===== src/rtl/etx_arbiter_if.sv =====
// Transmit-arbiter bundle: three upstream request channels, remote/local
// pushback and the registered beat presented to etx_io.
interface etx_arbiter_if #(
  parameter int PW = 104
);
  logic          txrr_access;
  logic [PW-1:0] txrr_packet;
  logic          txrr_wait;
  logic          txrd_access;
  logic [PW-1:0] txrd_packet;
  logic          txrd_wait;
  logic          txwr_access;
  logic [PW-1:0] txwr_packet;
  logic          txwr_wait;
  logic          tx_io_wait;
  logic          tx_wr_wait;
  logic          tx_rd_wait;
  logic          tx_access;
  logic [PW-1:0] tx_packet;
  logic          tx_burst;

  modport slave (
    input  txrr_access, txrr_packet, txrd_access, txrd_packet,
           txwr_access, txwr_packet, tx_io_wait, tx_wr_wait, tx_rd_wait,
    output txrr_wait, txrd_wait, txwr_wait, tx_access, tx_packet, tx_burst
  );

  modport master (
    output txrr_access, txrr_packet, txrd_access, txrd_packet,
           txwr_access, txwr_packet, tx_io_wait, tx_wr_wait, tx_rd_wait,
    input  txrr_wait, txrd_wait, txwr_wait, tx_access, tx_packet, tx_burst
  );
endinterface


===== src/rtl/etx_arbiter.sv =====
// Round-robin sequencer of the txrr/txrd/txwr channels onto the shared etx_io
// datapath, with a bounded lock for sequential doubleword write bursts.
module etx_arbiter #(
  parameter int PW        = 104,
  parameter int BURST_MAX = 16
) (
  input logic          clk,
  input logic          reset,
  etx_arbiter_if.slave io
);

  localparam int CW = $clog2(BURST_MAX);
  localparam logic [CW-1:0] CNT_LAST = CW'(BURST_MAX - 1);

  // Last-granted channel; search starts at the channel after it.
  localparam logic [1:0] PTR_RR = 2'd0;
  localparam logic [1:0] PTR_RD = 2'd1;
  localparam logic [1:0] PTR_WR = 2'd2;

  logic [1:0]    ptr;
  logic [CW-1:0] count;
  logic          rr_el, rd_el, wr_el;
  logic          cmp, lock;
  logic [2:0]    grant;          // {wr, rd, rr}
  logic [PW-1:0] sel_packet;
  logic [31:0]   next_dst;

  assign rr_el = ~io.tx_io_wait & io.txrr_access & ~io.tx_wr_wait;
  assign rd_el = ~io.tx_io_wait & io.txrd_access & ~io.tx_rd_wait;
  assign wr_el = ~io.tx_io_wait & io.txwr_access & ~io.tx_wr_wait;

  // tx_access stays high only across back-to-back grants (stalls hold it),
  // so it doubles as the adjacency qualifier for the previous beat.
  assign next_dst = io.tx_packet[39:8] + 32'd8;
  assign cmp = io.tx_access & io.tx_packet[0] & (io.tx_packet[2:1] == 2'b11) &
               io.txwr_packet[0] & (io.txwr_packet[2:1] == 2'b11) &
               (io.txwr_packet[7:3] == io.tx_packet[7:3]) &
               (io.txwr_packet[39:8] == next_dst);
  assign lock = cmp & (count < CNT_LAST);

  always_comb begin
    grant = '0;
    if (wr_el & lock) begin
      grant = 3'b100;
    end else begin
      case (ptr)
        PTR_RR: begin
          if (rd_el)      grant = 3'b010;
          else if (wr_el) grant = 3'b100;
          else if (rr_el) grant = 3'b001;
        end
        PTR_RD: begin
          if (wr_el)      grant = 3'b100;
          else if (rr_el) grant = 3'b001;
          else if (rd_el) grant = 3'b010;
        end
        default: begin
          if (rr_el)      grant = 3'b001;
          else if (rd_el) grant = 3'b010;
          else if (wr_el) grant = 3'b100;
        end
      endcase
    end
  end

  always_comb begin
    sel_packet = io.txrr_packet;
    if (grant[2])      sel_packet = io.txwr_packet;
    else if (grant[1]) sel_packet = io.txrd_packet;
  end

  assign io.txrr_wait = reset | io.tx_io_wait | ~grant[0];
  assign io.txrd_wait = reset | io.tx_io_wait | ~grant[1];
  assign io.txwr_wait = reset | io.tx_io_wait | ~grant[2];

  always_ff @(posedge clk or posedge reset) begin
    if (reset) begin
      io.tx_access <= 1'b0;
      io.tx_packet <= '0;
      io.tx_burst  <= 1'b0;
      ptr          <= PTR_WR;
      count        <= '0;
    end else if (!io.tx_io_wait) begin
      io.tx_access <= |grant;
      io.tx_burst  <= grant[2] & lock;
      // A write arriving at the count limit is issued as a fresh beat,
      // which both breaks the burst and restarts the count.
      count        <= (grant[2] & lock) ? count + 1'b1 : '0;
      if (|grant) begin
        io.tx_packet <= sel_packet;
        ptr <= grant[2] ? PTR_WR : (grant[1] ? PTR_RD : PTR_RR);
      end
    end
  end

endmodule


===== src/flat_wrapper.sv =====
// flat-port wrapper written by rule: the top's interface ports become plain ports
module etx_arbiter_flat 
#(
  parameter int PW        = 104,
  parameter int BURST_MAX = 16
)
  (clk, reset, io_txrr_access, io_txrr_packet, io_txrd_access, io_txrd_packet, io_txwr_access, io_txwr_packet, io_tx_io_wait, io_tx_wr_wait, io_tx_rd_wait, io_txrr_wait, io_txrd_wait, io_txwr_wait, io_tx_access, io_tx_packet, io_tx_burst);
  etx_arbiter_if #(.PW(PW)) io_i ();
  input logic clk;
  input logic reset;
  input wire logic [$bits(io_i.txrr_access)-1:0] io_txrr_access;
  input wire logic [$bits(io_i.txrr_packet)-1:0] io_txrr_packet;
  input wire logic [$bits(io_i.txrd_access)-1:0] io_txrd_access;
  input wire logic [$bits(io_i.txrd_packet)-1:0] io_txrd_packet;
  input wire logic [$bits(io_i.txwr_access)-1:0] io_txwr_access;
  input wire logic [$bits(io_i.txwr_packet)-1:0] io_txwr_packet;
  input wire logic [$bits(io_i.tx_io_wait)-1:0] io_tx_io_wait;
  input wire logic [$bits(io_i.tx_wr_wait)-1:0] io_tx_wr_wait;
  input wire logic [$bits(io_i.tx_rd_wait)-1:0] io_tx_rd_wait;
  output wire logic [$bits(io_i.txrr_wait)-1:0] io_txrr_wait;
  output wire logic [$bits(io_i.txrd_wait)-1:0] io_txrd_wait;
  output wire logic [$bits(io_i.txwr_wait)-1:0] io_txwr_wait;
  output wire logic [$bits(io_i.tx_access)-1:0] io_tx_access;
  output wire logic [$bits(io_i.tx_packet)-1:0] io_tx_packet;
  output wire logic [$bits(io_i.tx_burst)-1:0] io_tx_burst;
  assign io_i.txrr_access = io_txrr_access;
  assign io_i.txrr_packet = io_txrr_packet;
  assign io_i.txrd_access = io_txrd_access;
  assign io_i.txrd_packet = io_txrd_packet;
  assign io_i.txwr_access = io_txwr_access;
  assign io_i.txwr_packet = io_txwr_packet;
  assign io_i.tx_io_wait = io_tx_io_wait;
  assign io_i.tx_wr_wait = io_tx_wr_wait;
  assign io_i.tx_rd_wait = io_tx_rd_wait;
  assign io_txrr_wait = io_i.txrr_wait;
  assign io_txrd_wait = io_i.txrd_wait;
  assign io_txwr_wait = io_i.txwr_wait;
  assign io_tx_access = io_i.tx_access;
  assign io_tx_packet = io_i.tx_packet;
  assign io_tx_burst = io_i.tx_burst;
  etx_arbiter #(.PW(PW), .BURST_MAX(BURST_MAX)) u_core (.clk(clk), .reset(reset), .io(io_i));
endmodule

===== config.mk =====
export PLATFORM = asap7
export DESIGN_NAME = etx_arbiter_flat
export DESIGN_NICKNAME = d
export VERILOG_FILES = /design/src/rtl/etx_arbiter_if.sv /design/src/rtl/etx_arbiter.sv /design/src/flat_wrapper.sv
export SDC_FILE = /design/constraint.sdc
export NUM_CORES = 1
export LEC_CHECK = 0
export BUFFER_PORTS_ARGS = -buffer_cell BUFx2_ASAP7_75t_R
export CORE_MARGIN = 1
export CORE_UTILIZATION = 50
export CORNER = TC
export CTS_CLUSTER_SIZE = 8
export DETAILED_ROUTE_END_ITERATION = 8
export GPL_TIMING_DRIVEN = 0
export PLACE_DENSITY = 0.81
export SYNTH_ARGS = -nofsm -noshare
export SYNTH_HDL_FRONTEND = slang
export SYNTH_SLANG_ARGS = --single-unit
export TNS_END_PERCENT = 30

===== constraint.sdc =====
# times in ps, capacitances in fF
create_clock -name clk -period 746 [get_ports clk]
set_input_delay 37.3 -clock clk [delete_from_list [all_inputs] [get_ports clk]]
set_output_delay 37.3 -clock clk [all_outputs]
set_load 1 [all_outputs]

===== asap7_excerpts/config.mk =====
# From asap7/config.mk (excerpt)
# The design's config.mk overrides what is set with ?=.
export DONT_USE_CELLS          = *x1p*_ASAP7* *xp*_ASAP7*
export DONT_USE_CELLS          += SDF* ICG*
export IO_PLACER_H             ?= M4
export IO_PLACER_V             ?= M5
export MIN_ROUTING_LAYER       ?= M2
export MIN_CLK_ROUTING_LAYER   ?= M4
export MAX_ROUTING_LAYER       ?= M7

===== asap7_excerpts/tech.lef =====
# From asap7/lef/asap7_tech_1x_201209.lef (excerpt)
LAYER M1
  TYPE ROUTING ;
  DIRECTION VERTICAL ;
  PITCH 0.036 ;
  WIDTH 0.018 ;
END M1
LAYER M2
  TYPE ROUTING ;
  DIRECTION HORIZONTAL ;
  WIDTH 0.018 ;
  PITCH 0.045 0.036 ;
END M2
LAYER M3
  TYPE ROUTING ;
  DIRECTION VERTICAL ;
  PITCH 0.036 ;
  WIDTH 0.018 ;
END M3
LAYER M4
  TYPE ROUTING ;
  DIRECTION HORIZONTAL ;
  PITCH 0.048 ;
  WIDTH 0.024 ;
END M4
LAYER M5
  TYPE ROUTING ;
  DIRECTION VERTICAL ;
  PITCH 0.048 ;
  WIDTH 0.024 ;
END M5
LAYER M6
  TYPE ROUTING ;
  DIRECTION HORIZONTAL ;
  PITCH 0.064 ;
  WIDTH 0.032 ;
END M6
LAYER M7
  TYPE ROUTING ;
  DIRECTION VERTICAL ;
  PITCH 0.064 ;
  WIDTH 0.032 ;
  TYPE ROUTING ;
  DIRECTION VERTICAL ;
END M7
# From asap7/lef/asap7sc7p5t_28_R_1x_220121a.lef (excerpt)
SITE asap7sc7p5t
  CLASS CORE ;
  SIZE 0.054 BY 0.270 ;
END asap7sc7p5t

===== asap7_excerpts/setRC.tcl =====
# From asap7/setRC.tcl (excerpt)
# kohm/um and fF/um, for estimates until the routed wires are extracted.
set_layer_rc -layer M2 -resistance 4.62311E-02 -capacitance 1.84542E-01
set_layer_rc -layer M3 -resistance 3.63251E-02 -capacitance 1.53955E-01
set_layer_rc -layer M4 -resistance 2.03083E-02 -capacitance 1.89434E-01
set_layer_rc -layer M5 -resistance 1.93005E-02 -capacitance 1.71593E-01
set_layer_rc -layer M6 -resistance 1.18619E-02 -capacitance 1.76146E-01
set_layer_rc -layer M7 -resistance 1.25311E-02 -capacitance 1.47030E-01
set_wire_rc -signal -resistance 3.23151E-02 -capacitance 1.73323E-01
set_wire_rc -clock -resistance 5.13971E-02 -capacitance 1.44549E-01

===== asap7_excerpts/cells.lib =====
/* An excerpt, not the whole library; the values are those that the flow read. Cells: for some kinds
   of gate, the type with the most instances after synthesis of the first run. Some cells of the
   worst setup path after layout of the first run are included. Delay tables are given for some arcs
   of that path. Units and nominal conditions, the same in each file, are given once. Other cells,
   attributes and tables are omitted. */
/* asap7/lib/NLDM/asap7sc7p5t_INVBUF_RVT_TT_nldm_220122.lib.gz */
library (asap7sc7p5t_INVBUF_RVT_TT_nldm_211120) {
  delay_model : table_lookup;
  capacitive_load_unit (1,ff);
  leakage_power_unit : "1pW";
  time_unit : "1ps";
  voltage_unit : "1V";
  input_threshold_pct_fall : 50;
  input_threshold_pct_rise : 50;
  nom_temperature : 25;
  nom_voltage : 0.7;
  output_threshold_pct_fall : 50;
  output_threshold_pct_rise : 50;
  slew_lower_threshold_pct_fall : 10;
  slew_lower_threshold_pct_rise : 10;
  slew_upper_threshold_pct_fall : 90;
  slew_upper_threshold_pct_rise : 90;
  operating_conditions (PVT_0P7V_25C) {
    process : 1;
    temperature : 25;
    voltage : 0.7;
  }
  lu_table_template (delay_template_7x7_x1) {
    variable_1 : input_net_transition;
    variable_2 : total_output_net_capacitance;
  }
  cell (BUFx2_ASAP7_75t_R) {
    area : 0.0729;
    pin (Y) {
      direction : output;
      function : "A";
      timing () {
        related_pin : "A";
        timing_sense : positive_unate;
        timing_type : combinational;
        cell_rise (delay_template_7x7_x1) {
          index_1 ("5, 10, 20, 40, 80, 160, 320");
          index_2 ("1.44, 2.88, 5.76, 11.52, 23.04, 46.08, 92.16");
          values ( \
            "17.1391, 20.4947, 26.5415, 38.1179, 60.9729, 106.576, 197.685", \
            "18.9382, 22.2233, 28.3809, 39.8884, 62.7182, 108.327, 199.436", \
            "22.2077, 25.515, 31.5351, 43.0399, 65.9169, 111.526, 202.637", \
            "27.6291, 31.04, 37.1229, 48.6769, 71.4952, 117.088, 208.215", \
            "34.9755, 38.488, 44.615, 56.2311, 79.1033, 124.755, 215.846", \
            "44.65, 48.4698, 54.6971, 66.3408, 89.2373, 135.164, 226.117", \
            "56.8816, 61.3067, 67.9985, 79.7046, 102.412, 148.057, 239.265" \
          );
        }
      }
    }
    pin (A) {
      direction : input;
      capacitance : 0.534279;
      rise_capacitance : 0.534279;
      fall_capacitance : 0.53423;
    }
  }
  cell (INVx1_ASAP7_75t_R) {
    area : 0.04374;
    leakage_power () {
      value : 51.1588;
    }
    pin (Y) {
      direction : output;
      function : "!A";
    }
    pin (A) {
      direction : input;
      capacitance : 0.619928;
      rise_capacitance : 0.619928;
      fall_capacitance : 0.619647;
    }
  }
}
/* asap7/lib/NLDM/asap7sc7p5t_OA_RVT_TT_nldm_211120.lib.gz */
library (asap7sc7p5t_OA_RVT_TT_nldm_211120) {
  cell (OA21x2_ASAP7_75t_R) {
    area : 0.10206;
    leakage_power () {
      value : 177.822;
    }
    pin (Y) {
      direction : output;
      function : "(A1 * B) + (A2 * B)";
    }
    pin (A1) {
      direction : input;
      capacitance : 0.554684;
      rise_capacitance : 0.547145;
      fall_capacitance : 0.554684;
    }
    pin (A2) {
      direction : input;
      capacitance : 0.584891;
      rise_capacitance : 0.583924;
      fall_capacitance : 0.584891;
    }
    pin (B) {
      direction : input;
      capacitance : 0.572654;
      rise_capacitance : 0.572654;
      fall_capacitance : 0.565111;
    }
  }
}
/* asap7/lib/NLDM/asap7sc7p5t_SIMPLE_RVT_TT_nldm_211120.lib.gz */
library (asap7sc7p5t_SIMPLE_RVT_TT_nldm_211120) {
  lu_table_template (delay_template_7x7_x1) {
    variable_1 : input_net_transition;
    variable_2 : total_output_net_capacitance;
  }
  cell (AND5x1_ASAP7_75t_R) {
    area : 0.11664;
    pin (Y) {
      direction : output;
      function : "(A * B * C * D * E)";
      timing () {
        related_pin : "C";
        timing_sense : positive_unate;
        timing_type : combinational;
        cell_rise (delay_template_7x7_x1) {
          index_1 ("5, 10, 20, 40, 80, 160, 320");
          index_2 ("5.76, 11.52, 23.04, 46.08, 92.16, 184.32, 368.64");
          values ( \
            "59.0264, 82.5559, 128.22, 219.086, 400.656, 763.605, 1489.53", \
            "60.15, 83.6899, 129.354, 220.21, 401.786, 764.723, 1490.66", \
            "62.0912, 85.6268, 131.294, 222.153, 403.737, 766.812, 1492.61", \
            "65.6967, 89.2544, 134.928, 225.783, 407.372, 770.448, 1496.25", \
            "71.9429, 95.6734, 141.4, 232.275, 413.845, 776.784, 1502.72", \
            "81.0108, 104.961, 150.997, 241.989, 423.517, 786.554, 1512.4", \
            "93.1115, 117.179, 163.246, 254.688, 436.609, 799.393, 1525.24" \
          );
        }
      }
    }
    pin (A) {
      direction : input;
      capacitance : 0.515454;
      rise_capacitance : 0.513543;
      fall_capacitance : 0.515454;
    }
    pin (B) {
      direction : input;
      capacitance : 0.467662;
      rise_capacitance : 0.467662;
      fall_capacitance : 0.45698;
    }
    pin (C) {
      direction : input;
      capacitance : 0.466734;
      rise_capacitance : 0.466734;
      fall_capacitance : 0.454886;
    }
    pin (D) {
      direction : input;
      capacitance : 0.468173;
      rise_capacitance : 0.468173;
      fall_capacitance : 0.455267;
    }
    pin (E) {
      direction : input;
      capacitance : 0.505024;
      rise_capacitance : 0.505024;
      fall_capacitance : 0.491115;
    }
  }
  cell (NAND2x1_ASAP7_75t_R) {
    area : 0.08748;
    leakage_power () {
      value : 91.2355;
    }
    pin (Y) {
      direction : output;
      function : "(!A) + (!B)";
    }
    pin (A) {
      direction : input;
      capacitance : 0.990183;
      rise_capacitance : 0.990183;
      fall_capacitance : 0.953971;
    }
    pin (B) {
      direction : input;
      capacitance : 0.990331;
      rise_capacitance : 0.988843;
      fall_capacitance : 0.990331;
    }
  }
  cell (OR3x1_ASAP7_75t_R) {
    area : 0.08748;
    pin (Y) {
      direction : output;
      function : "(A) + (B) + (C)";
      timing () {
        related_pin : "A";
        timing_sense : positive_unate;
        timing_type : combinational;
        cell_fall (delay_template_7x7_x1) {
          index_1 ("5, 10, 20, 40, 80, 160, 320");
          index_2 ("0.72, 1.44, 2.88, 5.76, 11.52, 23.04, 46.08");
          values ( \
            "25.7458, 29.3404, 35.2803, 45.5561, 64.7056, 102.143, 176.808", \
            "26.7856, 30.3813, 36.3023, 46.604, 65.7187, 103.179, 177.828", \
            "29.6559, 33.2429, 39.1567, 49.4658, 68.614, 106.062, 180.722", \
            "35.1281, 38.7962, 44.7739, 55.0552, 74.2353, 111.694, 186.353", \
            "43.2963, 47.0516, 53.1983, 63.8639, 83.2008, 120.714, 195.362", \
            "55.0486, 59.0514, 65.3853, 75.8466, 95.5756, 133.269, 208.129", \
            "72.1277, 76.5694, 83.3569, 94.335, 113.851, 151.605, 226.904" \
          );
        }
      }
    }
    pin (A) {
      direction : input;
      capacitance : 0.591509;
      rise_capacitance : 0.591509;
      fall_capacitance : 0.589412;
    }
    pin (B) {
      direction : input;
      capacitance : 0.553062;
      rise_capacitance : 0.541743;
      fall_capacitance : 0.553062;
    }
    pin (C) {
      direction : input;
      capacitance : 0.553348;
      rise_capacitance : 0.540973;
      fall_capacitance : 0.553348;
    }
  }
}

# Cells and area after synthesis of the first run, for the excerpt's cell types
synth_cells_by_type:
  columns: ["lib_cell", "n", "area_um2"]
  rows:
  - ["INVx1", 124, 5.424]
  - ["OA21x2", 117, 11.941]
  - ["NAND2x1", 113, 9.885]
  - ["BUFx2", 95, 6.926]
  - ["OR3x1", 26, 2.274]
  - ["AND5x1", 6, 0.700]
  - ["types not in the excerpt (30)", 606, 108.329]
  - ["total", 1087, 145.479]

# Cell delays on the worst setup path of the routed design of the first run
# Extracted parasitics: loads include the wires, and delays are computed at the effective capacitance, not at the whole load.
layout_launch:
  kind: "register to output"
  launch_clock_arrival_ps: 71.0
layout_arcs:
  columns: ["lib_cell", "arc", "edges", "wire_delay_in_ps", "in_slew_ps", "fanout", "load_fF", "cell_delay_ps", "out_arrival_ps"]
  rows:
  - ["DFFASRHQNx1", "CLK -> QN", "rise -> fall", 0.0, 33.0, 7, 5.98, 90.0, 161.0]
  - ["OR5x1", "C -> Y", "fall -> fall", 0.6, 59.5, 3, 2.79, 64.4, 226.0]
  - ["BUFx3", "A -> Y", "fall -> fall", 0.5, 32.3, 10, 8.50, 34.6, 261.0]
  - ["OR3x1", "A -> Y", "fall -> fall", 0.6, 25.4, 1, 0.56, 30.4, 292.0]
  - ["BUFx2", "A -> Y", "fall -> fall", 0.0, 11.1, 9, 8.24, 32.2, 324.2]
  - ["OR3x1", "B -> Y", "fall -> fall", 1.8, 34.8, 2, 1.97, 40.0, 366.0]
  - ["XOR2x2", "B -> Y", "fall -> rise", 0.1, 21.7, 1, 0.92, 36.9, 402.9]
  - ["AND5x1", "B -> Y", "rise -> rise", 0.1, 10.4, 1, 1.05, 39.1, 442.2]
  - ["AND5x1", "C -> Y", "rise -> rise", 0.2, 19.1, 4, 2.92, 50.2, 492.5]
  - ["BUFx2", "A -> Y", "rise -> rise", 0.5, 35.3, 10, 7.44, 38.5, 531.6]
  - ["NOR2x1", "B -> Y", "rise -> fall", 1.4, 38.6, 3, 2.56, 24.3, 557.2]
  - ["OR3x1", "C -> Y", "fall -> fall", 0.2, 29.4, 1, 0.58, 32.2, 589.6]
  - ["BUFx2", "A -> Y", "fall -> fall", 0.0, 11.1, 1, 1.54, 20.7, 610.3]
layout_path_end:
  t_arrival_ps: 610.6
  required_time_ps: 708.7
  slack_ps: 98.1

==> results of run 1 <==
-- synth_stat cells (all sizes together) --
master	instances	area share
INV	124	0.037
AO22	3	0.0027
OAI21	10	0.0080
TIEHI	1	0.00030
AOI221	1	0.0014
OR5	10	0.0080
OR2	9	0.0054
AND5	6	0.0048
AO221	1	0.0010
OR3	26	0.016
BUF	113	0.060
AOI21	5	0.0040
OA21	117	0.082
DFFASRHQN	112	0.29
OR4	15	0.011
AND3	112	0.067
OA33	1	0.0010
OA221	1	0.0016
AO21	14	0.0084
OA31	104	0.16
NAND3	3	0.0033
OA22	1	0.0010
AOI22	1	0.0010
OAI22	1	0.0010
NOR2	11	0.0066
AO32	105	0.084
AND4	4	0.0028
NOR3	7	0.0077
XOR2	22	0.024
OA211	4	0.0032
XNOR2	23	0.025
NAND2	113	0.068
AND2	7	0.0042
-- stage by stage --
| stage | hold slack, ps | area, um2 | utilization |
|---|---|---|---|
| CTS | 0.1580 | 199.3 | 0.6999 |
| floorplan | 45.37 | 150.3 | - |
| global placement | 68.42 | 185.2 | 0.6502 |
| global route | -0.5364 | 202.3 | 0.7104 |
| finish | 2.331 | 202.3 | 0.7104 |
| detailed placement | 68.99 | 186.1 | 0.6534 |
-- cells by family after synthesis --
logic type	synth area share
compound gates	0.3570
xor+xnor	0.04961
buf+inv	0.09691
flops	0.2918
other cells	0.0003007
simple gates	0.2043
-- flip-flops by register name, indices dropped and copies added (netlist names) --
| signal | cells |
|---|---|
| u_core.io.tx_packet | 104 |
| u_core.count | 4 |
| u_core.ptr | 2 |
| u_core.io.tx_access | 1 |
| u_core.io.tx_burst | 1 |
-- power by group through the flow --
stage	logic (uW)	clock network, uW	registers [uW]
floorplan	242	0	254
global placement	338	0	260
detailed placement	343	0	260
CTS	375	95.6	255
global route	398	101	258
finish	383	96.1	256
-- cell type report --
cell class	count	area [um2]	area share
buffer	113	8.675	0.04288
clock inverter	5	0.6853	0.003387
multi-input combinational	737	88.88	0.4394
tie	112	4.899	0.02422
clock buffer	10	1.123	0.005550
inverter	124	5.453	0.02695
tap	124	3.616	0.01787
timing repair buffer	628	46.51	0.2299
sequential	112	42.46	0.2099
-- metal layers --
metal,track usage,up-vias,part of all wire
M2,0.3289,7664,0.29
M6,0,0,0
M4,0.05953,264,0.17
M7,0,-,0
M5,0.05964,6,0.061
M1,-,5349,-
M3,0.3168,1563,0.47
-- worst register-to-register path, stage by stage (launching register included) --
cell	delay, ps
DFFASRHQNx1	90
OR5x1	65
BUFx3	35
OR3x1	31
BUFx2	32
OR3x1	42
XOR2x2	37
AND5x1	39
AND5x1	50
BUFx2	44
BUFx2	47
OA21x2	33
OA31x2	28
BUFx2	17
-- cells in the final DEF (no fill, tap or decap), types with 2 or more instances in the layout --
cell	instances
BUFx6f	2
AOI21x1	5
OR4x1	15
BUFx4f	2
OA21x2	117
OA211x2	4
XOR2x2	22
OR2x2	9
NOR2x1	11
XNOR2x2	23
OA31x2	104
AO22x1	3
INVx3	2
AND4x1	4
AND3x1	112
NAND3x1	3
INVx1	123
TIEHIx1	112
INVx5	2
BUFx24	2
AND5x1	6
AND2x2	7
DFFASRHQNx1	112
BUFx4	9
OR5x1	10
AO32x1	105
NAND2x1	113
BUFx2	721
OAI21x1	10
BUFx3	14
OR3x1	26
AO21x1	14
NOR3x1	7
-- path summary, 6_finish.rpt --
kind / slack (ps) / cells past startpoint / endpoint / from
setup / recovery: 98 / 12 / io_txwr_wait / u_core.io.tx_packet[13]$_DFFE_PP0P_
hold / removal: 2 / 3 / u_core.io.tx_packet[21]$_DFFE_PP0P_ / io_txwr_packet[21]
setup reg to reg: 138 / 13 / u_core.io.tx_packet[88]$_DFFE_PP0P_ / u_core.io.tx_packet[13]$_DFFE_PP0P_
hold reg to reg: 68 / 2 / u_core.io.tx_access$_DFFE_PP0N_ / u_core.io.tx_access$_DFFE_PP0N_
max in group asynchronous: 634 / 4 / u_core.io.tx_packet[27]$_DFFE_PP0P_ / reset
min in group asynchronous: 5 / 3 / u_core.ptr[0]$_DFFE_PP0P_ / reset
==> metrics.md, run 1 <==
| Metric | Value |
|---|---|
| Final Hold Vio Count | 0 |
| Worst-Margin Slew | 118.4 ps |
| Finished Layout Cells | 1965 |
| Final min period | 647.9 ps |
| Setup violators final | 0 |
| Yosys reg bits | 112 |
| Share of layout cells above drive strength 1 | 0.5682 |
| Top delay family on crit path | simple AND/OR/NAND/NOR gates |
| Initial Util | 0.5109 |
| First-pass GRT wire length | 7.168 mm |
| Sw Share | 0.3657 |
| DRC | 0 |
| Total Wirelength | 4.898 mm |
| Largest net degree at the start of global routing | 42 |
| Antenna fix cells | 0 |
| CORE AREA | 284.7 um2 |
| Clock sink count | 112 |
| M2 Wirelength | 1.424 mm |
| Drt pass-1 iters | 4 |
| I/O pins | 429 |
| Yosys synthesis warning count | 1 |
| Routed wl M3 | 2.324 mm |
| Internal power | 466.2 uW |
| Cells after Synth | 1087 |
| CP Cell Sequence | OR5x1 -> BUFx3 -> OR3x1 -> BUFx2 -> OR3x1 -> XOR2x2 -> AND5x1 -> AND5x1 -> BUFx2 -> NOR2x1 -> OR3x1 -> BUFx2 |
| Sequential fraction of the synthesis area | 0.2918 |
| Mapped cell area | 145.5 um2 |
| TritonCTS Buffers | 9 |
| H-tree levels | 3 |
| Hold Path Class | in2reg |
| Root buf cell | BUFx4 |
| CP Class | reg2out |
| Placed cell count | 1752 |
| Crit path arrival time | 611 ps |
| CP peak stage delay | 90 ps |
| Max Freq | 1544 MHz |
| Filler instances | 1377 |
| Vias in the first global route | 13620 |
| CTS clk-pin slew, worst paths | 34 ps |
| Clock Latency Late Sink | 72 ps |
| Status | finished clean |
| Clock share of power | 0.131 |
| Post-CTS Hold Fix Bufs | 157 |
| CP required | 709 ps |
| Power share of the combinational group | 0.522 |
| Type of origin of the critical path | register |
| Final-stage net count | 2157 |
| Via-to-Cell Ratio | 7.555 |
| # resized after CTS | 0 |
| Period utilization | 0.8684 |
| Global route overflow | 0 |
| Max-Cap Viols | 0 |
| CP Capture Type | output pin |
| RSZ-0062 raised after global routing | false |
| Distinct cell type count of the synthesized netlist | 36 |
| Rows | 62 |
| IR drop worst, VDD | 1699 uV |
| Crit path max fanout | 10 |
| PnR worst setup slack | 98.15 ps |
| Leak | 0.1524 uW |
| Setup TNS | 0 ps |
| Routability cong. | 0.6137 |
| Power Density | 3635 mW/mm2 |
| Slew HR | 0.6301 |
| Max Root-Sink Buffers | 2 |
| Die W | 19.06 um |
| Slowest cell on crit path | DFFASRHQNx1 |
| Pwr Total | 735.3 uW |
| Worst clock skew | 6.074 ps |
| Postcts setup bufs | 0 |
| Dpl ws | 169.2 ps |
| Switch Pwr | 268.9 uW |
| Dpl hpwl | 3.737 mm |
| Slew Limit Fails | 0 |
| Routed Antenna Nets | 0 |
| Port bufs | 428 |
| DRT iter0 DRCs | 356 |
| Die Span Y | 19.06 um |
| Die area | 363.2 um2 |
| Sequential Power Share | 0.348 |
| Via count | 14850 |
| Area grow syn2layout | 39.06% |
| TritonCTS clock tree | built |
| Gr usage total | 0.1561 |
| Critical path buffers and inverters | 4 |
| Drt wl/cell | 2.493 um |
| WL M4 | 848 um |
| Post-Synthesis Mean Instance Area | 0.1338 um2 |
(Power assumes the default switching activity.)
==> run 2: changes to the inputs <==
--- a/config.mk
+++ b/config.mk
@@ -6,13 +6,15 @@
 export NUM_CORES = 1
 export LEC_CHECK = 0
 export BUFFER_PORTS_ARGS = -buffer_cell BUFx2_ASAP7_75t_R
+export CELL_PAD_IN_SITES_DETAIL_PLACEMENT = 1
+export CELL_PAD_IN_SITES_GLOBAL_PLACEMENT = 2
 export CORE_MARGIN = 1
-export CORE_UTILIZATION = 50
+export CORE_UTILIZATION = 34
 export CORNER = TC
 export CTS_CLUSTER_SIZE = 8
 export DETAILED_ROUTE_END_ITERATION = 8
 export GPL_TIMING_DRIVEN = 0
-export PLACE_DENSITY = 0.81
+export PLACE_DENSITY_LB_ADDON = 0.1
 export SYNTH_ARGS = -nofsm -noshare
 export SYNTH_HDL_FRONTEND = slang
 export SYNTH_SLANG_ARGS = --single-unit
==> metrics.md, run 2 (synthesis results as in run 1) <==
| Metric | Value |
|---|---|
| Placed cell count | 1780 (+1.6%) |
| Clock share of power | 0.138 (+0.007) |
| PnR worst setup slack | 86.57 ps (-11.57 ps) |
| Routed Antenna Nets | 0 (unchanged) |
| # resized after CTS | 0 (unchanged) |
| DRC | 0 (unchanged) |
| Area grow syn2layout | 40.30% |
| Reg2Reg Setup Slack | 136 ps (-2 ps) |
| Hold Crit Start | io_tx_io_wait |
| Setup TNS | 0 ps (unchanged) |
| Switch Pwr | 279.8 uW (+4.1%) |
| Period utilization | 0.8840 (+0.01552) |
| Power share of the combinational group | 0.525 (+0.003) |
| Largest net degree at the start of global routing | 47 (+12%) |
| Clock sink count | 112 (unchanged) |
| Hold Path Class | in2reg |
| Clock Latency Late Sink | 76 ps (+4 ps) |
| Final-stage net count | 2170 (+0.60%) |
| CP Class | reg2out |
| Via-to-Cell Ratio | 7.223 (-4.4%) |
| Drt pass-1 iters | 4 (unchanged) |
| Max reg flops | 104 (unchanged) |
| Rows | 76 (+23%) |
| Die area | 514.6 um2 (+42%) |
| Commonest cells after routing, fill and taps aside | BUFx2, INVx1, OA21x2, NAND2x1 |
| Port bufs | 428 (unchanged) |
| Finished Layout Cells | 2007 (+2.1%) |
| CORE AREA | 423.3 um2 (+49%) |
| Worst-Margin Slew | 104.5 ps (-13.91 ps) |
| Cells on worst reg2reg path | 13 (unchanged) |
| Gr usage total | 0.1270 (-0.02910) |
| I/O pins | 429 (unchanged) |
| Max Freq | 1516 MHz (-1.8%) |
| Highest metal used | M5 |
| WL M4 | 590 um (-30%) |
| H-tree levels | 3 (unchanged) |
| Max Root-Sink Buffers | 2 (unchanged) |
| Leak | 0.1534 uW (+0.70%) |
| Global route overflow | 0 (unchanged) |
| Setup violators final | 0 (unchanged) |
| Post-DP Area | 186.8 um2 (+0.38%) |
| TritonCTS Buffers | 9 (unchanged) |
| Max-Cap Viols | 0 (unchanged) |
| Die Span Y | 22.69 um (+19%) |
| Final min period | 659.4 ps (+11.57 ps) |
| Power Density | 3712 mW/mm2 (+2.1%) |
| Most common cell after layout, fill and taps aside | BUFx2 |
| Biggest register | u_core.io.tx_packet |
| Sequential Power Share | 0.337 (-0.011) |
| Root buf cell | BUFx4 |
| CP required | 709 ps (about the same) |
| Dpl ws | 156.6 ps (-12.64 ps) |
| Initial Util | 0.3437 (-0.1672) |
| TritonCTS clock tree | built |
| Final Hold Vio Count | 0 (unchanged) |
| RSZ-0062 raised after global routing | false |
| Postcts setup bufs | 0 (unchanged) |
| Dpl hpwl | 4.281 mm (+15%) |
| Post-CTS Hold Fix Bufs | 211 (+34%) |
| IR drop worst, VDD | 1265 uV (-26%) |
| Status | finished clean |
| Design area | 204.1 um2 (+0.89%) |
| Type of origin of the critical path | register |
| Drt wl/cell | 2.746 um (+10%) |
| Hold path endpoint | u_core.count[2]$_DFFE_PP0N_ |
| Sw Share | 0.3694 (+0.003660) |
| Via count | 14500 (-2.4%) |
| M2 Wirelength | 2.010 mm (+41%) |
| Largest regs | u_core.io.tx_packet (104), u_core.count (4), u_core.ptr (2) |
| Antenna fix cells | 0 (unchanged) |
| DRT iter0 DRCs | 309 (-13%) |
| Routability cong. | 0.5799 (-5.5%) |
| RR Endpoint | u_core.io.tx_packet[59]$_DFFE_PP0P_ |
| Worst clock skew | 5.844 ps (-0.2295 ps) |
| Crit Reg-Reg Startpoint | u_core.io.tx_packet[13]$_DFFE_PP0P_ |
| WHS Path Cells | 4 (+1) |
| Share of layout cells above drive strength 1 | 0.5714 (+0.003259) |
| First-pass GRT wire length | 7.989 mm (+11%) |
| Total Wirelength | 5.512 mm (+13%) |
| Crit path max fanout | 10 (unchanged) |
| Slew HR | 0.6736 (+0.04345) |
| Internal power | 477.6 uW (+2.4%) |
| Vias in the first global route | 14160 (+3.9%) |
| Die W | 22.69 um (+19%) |
| Crit path arrival time | 622 ps (+12 ps) |
| CTS clk-pin slew, worst paths | 35 ps (+2 ps) |
| Slew Limit Fails | 0 (unchanged) |
| CP Capture Type | output pin |
| Routed wl M3 | 2.562 mm (+10%) |
==> run 2: stage by stage <==
step                      hold WS (ps)  utilization  total power (uW)
after detailed placement         68.79       0.4412             608.6
after floorplan                  45.37            -             495.5
after global placement           69.06       0.4393             606.0
after global routing            0.4465       0.4822             787.5
after CTS                       0.3381       0.4822             759.8
final                            5.339       0.4822             757.6
==> run 2: worst max-delay path: stages (launching register included) <==
cell         delay, ps
DFFASRHQNx1         89
OR5x1               66
BUFx3               36
OR3x1               31
BUFx2               32
OR3x1               41
XOR2x2              37
AND5x1              39
AND5x1              50
BUFx2               39
NOR2x1              26
OR3x1               33
BUFx2               21
==> run 2: worst max path at each step <==
stage	start	end
after floorplan	u_core.io.tx_packet[13]$_DFFE_PP0P_	u_core.io.tx_packet[42]$_DFFE_PP0P_
after global placement	reset	u_core.ptr[1]$_DFFE_PP1P_
after detailed placement	u_core.io.tx_packet[15]$_DFFE_PP0P_	u_core.io.tx_packet[53]$_DFFE_PP0P_
after CTS	u_core.io.tx_packet[15]$_DFFE_PP0P_	io_txwr_wait
after global routing	u_core.io.tx_packet[11]$_DFFE_PP0P_	io_txwr_wait
final	u_core.io.tx_packet[13]$_DFFE_PP0P_	io_txwr_wait
==> run 2: routing by layer <==
metal / vias to the layer above / GRT usage
M7: - / 0
M6: 0 / 0
M5: 0 / 0.05346
M4: 248 / 0.04222
M3: 962 / 0.2499
M2: 7911 / 0.2772
M1: 5376 / -
==> run 2: final cells by class <==
cell class,instances,area [um2]
plain buffers,113,8.675
well taps,152,4.432
clock inverters,6,0.8311
tie cells,112,4.899
repair buffers,641,47.34
flip-flops and latches,112,42.46
fillers,3081,219.2
inverters,124,5.468
multi-input cells,737,88.88
clock buffers,10,1.123
==> run 2: power by group through the flow <==
| stage | combinational (uW) | clock (uW) | sequential (uW) |
|---|---|---|---|
| floorplan | 242 | 0 | 254 |
| global placement | 345 | 0 | 261 |
| detailed placement | 348 | 0 | 261 |
| CTS | 398 | 106 | 255 |
| global route | 417 | 111 | 259 |
| finish | 398 | 105 | 255 |
==> run 3: changes to the inputs <==
--- a/config.mk
+++ b/config.mk
@@ -5,11 +5,13 @@
 export SDC_FILE = /design/constraint.sdc
 export NUM_CORES = 1
 export LEC_CHECK = 0
+export ABC_AREA = 0
 export BUFFER_PORTS_ARGS = -buffer_cell BUFx2_ASAP7_75t_R
 export CELL_PAD_IN_SITES_DETAIL_PLACEMENT = 1
 export CELL_PAD_IN_SITES_GLOBAL_PLACEMENT = 2
+export CORE_ASPECT_RATIO = 0.7
 export CORE_MARGIN = 1
-export CORE_UTILIZATION = 34
+export CORE_UTILIZATION = 32
 export CORNER = TC
 export CTS_CLUSTER_SIZE = 8
 export DETAILED_ROUTE_END_ITERATION = 8
==> constraint.sdc (replaced) <==
# times in ps, capacitances in fF
create_clock -name clk -period 641 [get_ports clk]
set_input_delay 32.05 -clock clk [delete_from_list [all_inputs] [get_ports clk]]
set_output_delay 32.05 -clock clk [all_outputs]
set_load 1 [all_outputs]
==> metrics.md, run 3 (synthesis results as in run 1) <==
| Metric | Value |
|---|---|
| CP required | 609 ps (-100 ps) |
| Clock sink count | 112 (unchanged) |
| Die area | 545.3 um2 (+6.0%) |
| I/O pins | 429 (unchanged) |
| Hold Path Class | in2reg |
| Routed Antenna Nets | 0 (unchanged) |
| H-tree levels | 3 (unchanged) |
| Root buf cell | BUFx8 |
| IR drop worst, VDD | 1320 uV (+4.4%) |
| Drt pass-1 iters | 4 (unchanged) |
| Initial Util | 0.3259 (-0.01777) |
| Design area | 190.6 um2 (-6.6%) |
| Most frequent CP cell | OR3x1 |
| Gr usage total | 0.1185 (-0.008456) |
| Final-stage net count | 1971 (-9.2%) |
| Cells on worst reg2reg path | 12 (-1) |
| Slowest cell on crit path | OR5x1 |
| Slew Limit Fails | 0 (unchanged) |
| Core Util, Final | 0.4270 (-0.05515) |
| Biggest register | u_core.io.tx_packet |
| CTS clk-pin slew, worst paths | 23 ps (-12 ps) |
| Port bufs | 428 (unchanged) |
| Share of layout cells above drive strength 1 | 0.5196 (-0.05179) |
| Vias in the first global route | 13100 (-7.4%) |
| CP Cell Sequence | OR5x1 -> BUFx3 -> OR3x1 -> BUFx2 -> OR3x1 -> XOR2x2 -> AND5x1 -> AND5x1 -> BUFx3 -> NOR2x1 -> OR3x1 -> BUFx2 |
| Drt wl/cell | 3.034 um (+10%) |
| TritonCTS clock tree | built |
| Crit path arrival time | 584 ps (-38 ps) |
| End of the critical path | io_txwr_wait |
| Reg2Reg Setup Slack | 54 ps (-82 ps) |
| Power Density | 4484 mW/mm2 (+21%) |
| TritonCTS Buffers | 9 (unchanged) |
| Area grow syn2layout | 31.03% |
| Setup TNS | 0 ps (unchanged) |
| CORE AREA | 446.4 um2 (+5.5%) |
| WL M4 | 592 um (+0.34%) |
| Routability cong. | 0.5824 (+0.43%) |
| Crit path max fanout | 10 (unchanged) |
| Total Wirelength | 5.516 mm (about the same) |
| Setup violators final | 0 (unchanged) |
| Routed wl M3 | 2.276 mm (-11%) |
| Slew HR | 0.6893 (+0.01573) |
| Via-to-Cell Ratio | 7.592 (+5.1%) |
| CP Capture Type | output pin |
| Largest regs | u_core.io.tx_packet (104), u_core.count (4), u_core.ptr (2) |
| Final Hold Vio Count | 0 (unchanged) |
| Status | finished clean |
| Global route overflow | 0 (unchanged) |
| Max-Cap Viols | 0 (unchanged) |
| Clock Latency Late Sink | 60 ps (-16 ps) |
| Leak | 0.1411 uW (-8.0%) |
| Highest metal used | M5 |
| Most common cell after layout, fill and taps aside | BUFx2 |
| CP peak stage delay | 65 ps (-24 ps) |
| Max Root-Sink Buffers | 2 (unchanged) |
| Max reg flops | 104 (unchanged) |
| DRC | 0 (unchanged) |
| First-pass GRT wire length | 7.749 mm (-3.0%) |
| Worst clock skew | 4.060 ps (-1.785 ps) |
| RSZ-0062 raised after global routing | false |
| DRT iter0 DRCs | 345 (+12%) |
| Post-DP Area | 187.2 um2 (+0.23%) |
| Die Span Y | 19.84 um (-13%) |
| RR Endpoint | u_core.io.tx_packet[10]$_DFFE_PP0P_ |
| Worst setup path startpoint | u_core.io.tx_packet[15]$_DFFE_PP0P_ |
| Worst-Margin Slew | 99.43 ps (-5.034 ps) |
| Antenna fix cells | 0 (unchanged) |
| Final min period | 616.0 ps |
| Via count | 13800 (-4.8%) |
| Max Freq | 1623 MHz |
| Period utilization | 0.9611 |
| Largest net degree at the start of global routing | 51 (+8.5%) |
| Rows | 65 (-14%) |
| CP Class | reg2out |
| Type of origin of the critical path | register |
| Die W | 27.48 um (+21%) |
| M2 Wirelength | 2.143 mm (+6.6%) |
| Crit Reg-Reg Startpoint | u_core.io.tx_packet[15]$_DFFE_PP0P_ |
| Dpl hpwl | 4.413 mm (+3.1%) |
| Commonest cells after routing, fill and taps aside | BUFx2, INVx1, OA21x2, NAND2x1 |
==> run 3: cell count changes in the layout (fill, tap and decap cells not counted), moves of 3 or more <==
cell / delta
BUFx2: -206
INVx4: -3
BUFx3: +9
BUFx8: +10
BUFx4: -9
==> run 3: layer usage <==
metal | vias up | GRT usage
M7 | - | 0
M6 | 0 | 0
M5 | 0 | 0.06449
M4 | 337 | 0.05109
M3 | 946 | 0.2050
M2 | 7543 | 0.2672
M1 | 4977 | -
==> run 3: final cells by class <==
| type | instances | area, um2 |
|---|---|---|
| flip-flops and latches | 112 | 42.46 |
| clock inverters | 1 | 0.1021 |
| well taps | 163 | 4.753 |
| clock buffers | 14 | 2.304 |
| fillers | 3083 | 255.7 |
| inverters | 124 | 5.468 |
| tie cells | 112 | 4.899 |
| repair buffers | 442 | 33.07 |
| multi-input cells | 737 | 88.88 |
| plain buffers | 113 | 8.690 |
==> run 3: worst min-delay path by stage <==
stage	start	endpoint	slack [ps]	cells past startpoint
6_report	io_txrr_packet[92]	u_core.io.tx_packet[92]$_DFFE_PP0P_	6	3
5_1_grt	io_txrr_packet[92]	u_core.io.tx_packet[92]$_DFFE_PP0P_	0.3	3
4_1_cts	io_txrr_packet[97]	u_core.io.tx_packet[97]$_DFFE_PP0P_	2	3
3_5_place_dp	reset	u_core.ptr[0]$_DFFE_PP0P_	52	2
3_3_place_gp	u_core.ptr[1]$_DFFE_PP1P_	u_core.ptr[1]$_DFFE_PP1P_	68	1
2_1_floorplan	io_tx_io_wait	u_core.count[2]$_DFFE_PP0N_	40	2
==> run 3: metrics by stage <==
stage	hold WS [ps]	worst slack, ps	cells	total power [uW]
6_report	6.000	24.96	1818	854.7
3_5_place_dp	52.09	37.91	1791	709.5
2_1_floorplan	40.12	126.5	1198	576.6
5_1_grt	0.3453	3.087	1818	888.3
3_3_place_gp	68.50	-6.346	1789	707.1
4_1_cts	2.494	9.438	1814	859.8
==> run 3: report_power, final <==
part	switching, uW	internal, uW
clock network	75.8	70.4
logic	182	232
registers	46.5	248
total	304	550
==> run 3: critical path, delay by kind of cell (launching register included) <==
family	cells	cell delay [ps]
AND/OR/NAND/NOR	7	287
flip-flops	1	65
buffers and inverters	4	128
XOR/XNOR	1	37
==> run 3: what timing repair did <==
action / in CTS / in global routing
endpoints found under the hold margin: 17 / 1
hold buffers: 3 / 1
endpoints found under the setup margin: 1 / 1
setup buffers: 5 / 3
gates resized for setup: 0 / 1
